File: src/rtl/servo_valve_sequencer.sv
// ---------------------------------------------------------------------------
// servo_valve_sequencer
//
// Timed valve-actuation sequencer feeding set_bit of the downstream servo PWM
// interface. A one-cycle start opens the valve, lets it settle for SETTLE_MS,
// holds it for the latched dur_ms, closes it, lets it settle for SETTLE_MS
// again and then pulses done. abort forces an early close (with a full close
// settle) while the valve is opening or holding.
//
// Parameters
//   TICK_DIV  : clk cycles per 1 ms tick (>= 2)
//   SETTLE_MS : servo travel/settle time in ms after open and after close (>= 1)
//   DUR_W     : width of dur_ms and of the phase counter
//
// Ports
//   clk      in   system clock, rising edge
//   clr_n    in   asynchronous active-low reset
//   start    in   open command, sampled only in IDLE (or on the completing edge)
//   dur_ms   in   hold time in ms, latched when start is accepted
//   abort    in   force early close, level-sampled in OPEN_SETTLE / HOLD
//   set_bit  out  valve-open request (1 = open)
//   busy     out  sequence in progress
//   done     out  one-cycle completion pulse
//   aborted  out  last sequence ended via abort (valid from done on)
// ---------------------------------------------------------------------------
module servo_valve_sequencer #(
    parameter int TICK_DIV  = 100000,
    parameter int SETTLE_MS = 300,
    parameter int DUR_W     = 16
) (
    input  logic             clk,
    input  logic             clr_n,
    input  logic             start,
    input  logic [DUR_W-1:0] dur_ms,
    input  logic             abort,
    output logic             set_bit,
    output logic             busy,
    output logic             done,
    output logic             aborted
);

    localparam int PW = (TICK_DIV > 2) ? $clog2(TICK_DIV) : 1;
    localparam logic [PW-1:0]    PRE_LAST  = PW'(TICK_DIV - 1);
    localparam logic [DUR_W-1:0] SETTLE_LD = DUR_W'(SETTLE_MS);

    typedef enum logic [1:0] {
        IDLE         = 2'd0,
        OPEN_SETTLE  = 2'd1,
        HOLD         = 2'd2,
        CLOSE_SETTLE = 2'd3
    } state_e;

    state_e           state_q,   state_d;
    logic [PW-1:0]    pre_q,     pre_d;
    logic [DUR_W-1:0] phase_q,   phase_d;
    logic [DUR_W-1:0] dur_q,     dur_d;
    logic             ab_q,      ab_d;      // current sequence was aborted
    logic             set_bit_q, set_bit_d;
    logic             busy_q,    busy_d;
    logic             done_q,    done_d;
    logic             aborted_q, aborted_d;

    logic tick_s;
    logic phase_end_s;

    // Millisecond tick and end-of-phase detection
    always_comb begin
        tick_s      = (pre_q == PRE_LAST);
        phase_end_s = tick_s && (phase_q == DUR_W'(1));
    end

    // Next-state logic for the sequencer and its registered outputs
    always_comb begin
        state_d   = state_q;
        dur_d     = dur_q;
        ab_d      = ab_q;
        set_bit_d = set_bit_q;
        busy_d    = busy_q;
        done_d    = 1'b0;
        aborted_d = aborted_q;

        // Free-running prescaler/phase countdown while a phase is active;
        // every state entry below overrides these with fresh values.
        if (state_q == IDLE) begin
            pre_d   = {PW{1'b0}};
            phase_d = phase_q;
        end else if (tick_s) begin
            pre_d   = {PW{1'b0}};
            phase_d = phase_q - DUR_W'(1);
        end else begin
            pre_d   = pre_q + PW'(1);
            phase_d = phase_q;
        end

        case (state_q)
            IDLE: begin
                // abort is ignored here, start always wins
                if (start) begin
                    state_d   = OPEN_SETTLE;
                    dur_d     = dur_ms;
                    ab_d      = 1'b0;
                    aborted_d = 1'b0;
                    set_bit_d = 1'b1;
                    busy_d    = 1'b1;
                    pre_d     = {PW{1'b0}};
                    phase_d   = SETTLE_LD;
                end else begin
                    state_d = IDLE;
                end
            end
            OPEN_SETTLE: begin
                // abort takes priority over a coincident end of the open settle
                if (abort || (phase_end_s && (dur_q == {DUR_W{1'b0}}))) begin
                    state_d   = CLOSE_SETTLE;
                    ab_d      = abort;
                    set_bit_d = 1'b0;
                    pre_d     = {PW{1'b0}};
                    phase_d   = SETTLE_LD;
                end else if (phase_end_s) begin
                    state_d = HOLD;
                    pre_d   = {PW{1'b0}};
                    phase_d = dur_q;
                end else begin
                    state_d = OPEN_SETTLE;
                end
            end
            HOLD: begin
                if (abort || phase_end_s) begin
                    state_d   = CLOSE_SETTLE;
                    ab_d      = abort;
                    set_bit_d = 1'b0;
                    pre_d     = {PW{1'b0}};
                    phase_d   = SETTLE_LD;
                end else begin
                    state_d = HOLD;
                end
            end
            CLOSE_SETTLE: begin
                if (phase_end_s) begin
                    done_d    = 1'b1;
                    aborted_d = ab_q;
                    // A start already high on the completing edge restarts
                    // immediately, so a held start gives back-to-back
                    // sequences with exactly one close-settle of valve-closed
                    // time. aborted keeps reporting the finished sequence.
                    if (start) begin
                        state_d   = OPEN_SETTLE;
                        dur_d     = dur_ms;
                        ab_d      = 1'b0;
                        set_bit_d = 1'b1;
                        busy_d    = 1'b1;
                        pre_d     = {PW{1'b0}};
                        phase_d   = SETTLE_LD;
                    end else begin
                        state_d = IDLE;
                        busy_d  = 1'b0;
                    end
                end else begin
                    state_d = CLOSE_SETTLE;
                end
            end
            default: begin
                state_d   = IDLE;
                set_bit_d = 1'b0;
                busy_d    = 1'b0;
                pre_d     = {PW{1'b0}};
            end
        endcase
    end

    // State and output registers; reset discards any sequence in flight
    always_ff @(posedge clk or negedge clr_n) begin
        if (!clr_n) begin
            state_q   <= IDLE;
            pre_q     <= {PW{1'b0}};
            phase_q   <= {DUR_W{1'b0}};
            dur_q     <= {DUR_W{1'b0}};
            ab_q      <= 1'b0;
            set_bit_q <= 1'b0;
            busy_q    <= 1'b0;
            done_q    <= 1'b0;
            aborted_q <= 1'b0;
        end else begin
            state_q   <= state_d;
            pre_q     <= pre_d;
            phase_q   <= phase_d;
            dur_q     <= dur_d;
            ab_q      <= ab_d;
            set_bit_q <= set_bit_d;
            busy_q    <= busy_d;
            done_q    <= done_d;
            aborted_q <= aborted_d;
        end
    end

    assign set_bit = set_bit_q;
    assign busy    = busy_q;
    assign done    = done_q;
    assign aborted = aborted_q;

endmodule

File: config.mk
export PLATFORM = asap7
export DESIGN_NAME = servo_valve_sequencer
export DESIGN_NICKNAME = d
export VERILOG_FILES = /design/src/rtl/servo_valve_sequencer.sv
export SDC_FILE = /design/constraint.sdc
export NUM_CORES = 1
export LEC_CHECK = 0
export ABC_AREA = 1
export BUFFER_PORTS_ARGS = -buffer_cell BUFx3_ASAP7_75t_R
export CORE_UTILIZATION = 55
export CORNER = BC
export DETAILED_ROUTE_END_ITERATION = 16
export GPL_ROUTABILITY_DRIVEN = 0
export HOLD_SLACK_MARGIN = 15.0
export PLACE_DENSITY = 0.78
export REMOVE_ABC_BUFFERS = 1
export SYNTH_ARGS = -nofsm -noshare
export SYNTH_HDL_FRONTEND = slang
export SYNTH_SLANG_ARGS = --single-unit
File: constraint.sdc
# times in ps, capacitances in fF
create_clock -name clk -period 207 [get_ports clk]
set_input_delay 0 -clock clk [delete_from_list [all_inputs] [get_ports clk]]
set_output_delay 0 -clock clk [all_outputs]
set_load 5 [all_outputs]
==> flow_summary.yaml <==
clock_tree:
  htreeDepth: 2
  cts_sinks: 56
  clk_pin_slew_ps: 40
  cts_tree: "done"
  clockBufferDepth: 2
  numCtsBuffers: 5
  clock_latency_ps: 46
  cts_root_buffer: "BUFx2"
setup_path:
  r2r-start: "phase_q[10]"
  cp-endpoint: "pre_q[0]"
  critPathTopFamily: "simple AND/OR/NAND/NOR gates"
  path_cells: "NAND2x1 > NOR2x1 > NAND2x1 > NOR2x1 > NAND2x2 > OAI21x1 > AOI21x1 > BUFx3 > BUFx6f > OA211x2"
  critical-path-slowest-cell: "DFFASRHQNx1"
  worstSetupEndpointType: "flip-flop"
  cp_num_cells: 10
  rr_worst_depth: 10
  cp.required_ps: 238
  crit_type: "flip-flop to flip-flop"
  worstSetupStartpoint: "phase_q[10]"
  rr_endpoint: "pre_q[0]"
  r2r_slack_ps: -21
  worst-path-buf-inv: 2
  cp.arrival_ps: 259
  crit_fanout: 4
  start_kind: "flip-flop"
  max_stage_delay_ps: 52
timing:
  setup_ws_ps: -21.0
  final.setup_skew_ps: 6.12
  clock.fmax_ghz: 4.39
  worst_pin_slew_ps: 197
  maxSlewViolCount: 0
  maxSlewHeadroom_pct: 38.4
  period_needed_ps: 228
  grt_setup_unrepaired: "yes"
  hold_violations: 0
  finalCritPeriodShare_pct: 110
  setup_viol: 54
synth:
  postSynthCellCount: 362
  synth_seq_cells: 56
  yosysSeqAreaShare_pct: 41.1
  syn_area_per_cell_um2: 0.143
  yosysUniqueCellTypes: 29
  syn_area_um2: 51.6
  ys_warn_count: 1
run_status:
  violations: "negative setup slack"
  run_status: "complete, but fails checks"
global_routing:
  grt_pass1_vias: 4232
  grt_overflow: 0
  grt_pass1_wl_mm: 2.05
  grt_start_max_net_pins: 57
  grt_usage_pct: 11.9
power:
  powerDensity_mw_per_mm2: 8780
  switchingPower_w: 0.000199
  internal-power_w: 0.000456
  clkPwrFrac_pct: 32.8
  p_seq_share_pct: 48.8
  switching_share_pct: 30.4
  p_leak_nw: 46.8
  peakVddDrop_mv: 3.37
  pwr-share-comb_pct: 18.4
routing:
  m4RoutedLength_um: 118
  dr_wl_m3_um: 716
  first_iter_violations: 93
  detail_route.first_pass.iterations: 4
  routed_via_density: 6.17
  drc: 0
  wl_mm: 1.30
  wire_per_inst_um: 1.86
  vias: 4314
  ant_nets: 0
  wl_m2_um: 404
floorplan:
  start_util_pct: 56.8
  num_rows: 35
  fp.dieW_um: 11.7
  die_h_um: 11.7
  die_area_um2: 137
  core_area_um2: 90.8
  ios: 24
cells_and_area:
  final_common_cell: "BUFx3"
  final_cell_mix: "BUFx3, BUFx2, DFFASRHQNx1, TIEHIx1, INVx1"
  diodes: 0
  final_util_pct: 82.3
  nFillCells: 354
  fin_nets: 648
  area_growth_pct: 44.8
  drive_above_1_share_pct: 44.8
placed_design:
  port-buffer-count: 23
  place_ws_ps: -13.4
  hpwlAfterDp_um: 718
flow_run:
  max_cap_violations: 0
worst_hold_path:
  hold_path_class: "input pin to asynchronous set/reset pin"
## cell usage after synthesis
| cell type | instances | area, µm² |
|---|---|---|
| BUFx6f | 3 | 0.437 |
| XOR2x2 | 11 | 1.76 |
| OR4x1 | 1 | 0.102 |
| BUFx4f | 1 | 0.117 |
| DFFASRHQNx1 | 56 | 21.2 |
| OA211x2 | 1 | 0.117 |
| XNOR2x2 | 5 | 0.802 |
| AOI211x1 | 1 | 0.175 |
| TIEHIx1 | 1 | 0.0437 |
| AND3x1 | 7 | 0.612 |
| INVx1 | 55 | 2.41 |
| NOR3x1 | 14 | 2.25 |
| NOR2x2 | 2 | 0.292 |
| NOR2x1 | 45 | 3.94 |
| BUFx2 | 2 | 0.146 |
| AND2x2 | 17 | 1.49 |
| AO21x1 | 24 | 2.10 |
| AOI21x1 | 11 | 1.28 |
| BUFx12f | 1 | 0.262 |
| BUFx3 | 3 | 0.262 |
| OA21x2 | 1 | 0.102 |
| OAI21x1 | 26 | 3.03 |
| NAND2x2 | 2 | 0.292 |
| NOR3x2 | 1 | 0.292 |
| OR2x2 | 5 | 0.437 |
| OAI22x1 | 1 | 0.146 |
| NAND2x1 | 37 | 3.24 |
| AND4x1 | 4 | 0.408 |
| NAND3x1 | 24 | 3.85 |
## worst min-delay path, stage by stage
cell	delay, ps
BUFx2	10
BUFx2	11
BUFx3	11
BUFx2	66
## sequential cells by signal, indices dropped and copies added, names as in the netlist
register,count
state_q,2
done,1
phase_q,16
set_bit,1
busy,1
pre_q,17
dur_q,16
ab_q,1
aborted,1
## through the flow
stage | hold WS [ps] | TNS [ps] | area, µm² | instances | power, W
after CTS | 16.6 | -526 | 74.1 | 696 | 0.000642
after floorplan | -16.9 | -4619 | 52.8 | 407 | 0.000366
after global placement | 13.8 | -229 | 65.0 | 588 | 0.000402
after detailed placement | 14.0 | -385 | 65.0 | 588 | 0.000403
final | 19.1 | -818 | 74.7 | 699 | 0.000656
after global routing | 20.5 | -1163 | 74.7 | 699 | 0.000669
## routing by layer
layer  GRT usage [%]  vias to the layer above  part of all wire [%]
M2              23.3                     2330                    31
M4              1.95                       54                   9.1
M3              28.2                      313                    55
M5              3.55                        0                   4.6
M1                 -                     1617                     -
M7                 0                        -                     0
M6                 0                        0                     0
## worst min path at each step
stage	startpoint	end	slack, ps	cells past startpoint
finish	clr_n	pre_q[2]	19	4
global route	abort	phase_q[0]	20	7
CTS	abort	phase_q[0]	17	7
detailed placement	dur_ms[1]	dur_q[1]	14	2
global placement	dur_ms[10]	dur_q[10]	14	2
floorplan	clr_n	ab_q	-17	0
## power by group through the flow
| stage | combinational (W) | clock [W] | sequential (W) |
|---|---|---|---|
| 2_1_floorplan | 0.0000347 | 0 | 0.000331 |
| 3_3_place_gp | 0.0000742 | 0 | 0.000328 |
| 3_5_place_dp | 0.0000750 | 0 | 0.000328 |
| 4_1_cts | 0.000113 | 0.000210 | 0.000319 |
| 5_1_grt | 0.000124 | 0.000224 | 0.000321 |
| 6_report | 0.000120 | 0.000215 | 0.000320 |
## timing repair
item | CTS | global route
hold buffers | 91 | 0
setup buffers | 6 | 3
pin swaps | 17 | 15
gates resized for setup | 15 | 7
cloned | 3 | 0
endpoints found under the hold margin | 94 | 0
endpoints found under the setup margin | 53 | 54
## area by class of cell
type	count	area, µm²	area share [%]
tap	70	2.04	2.73
multi-input combinational	240	27.8	37.2
clock inverter	1	0.0729	0.0976
tie	56	2.45	3.28
inverter	55	2.41	3.22
timing repair buffer	214	18.0	24.1
sequential	56	21.2	28.4
clock buffer	7	0.714	0.956
## logic make-up (layout without fill, tap and decap cells)
family / count (synthesis) / after routing / synth area share, %
other: 1 / 56 / 0.0847
buffers and inverters: 65 / 277 / 7.03
AO/OA/AOI/OAI: 65 / 65 / 13.5
flip-flops: 56 / 56 / 41.1
AND/OR/NAND/NOR: 159 / 159 / 33.3
XOR/XNOR: 16 / 16 / 4.97
Note: power is estimated with default switching activity, not from simulation.
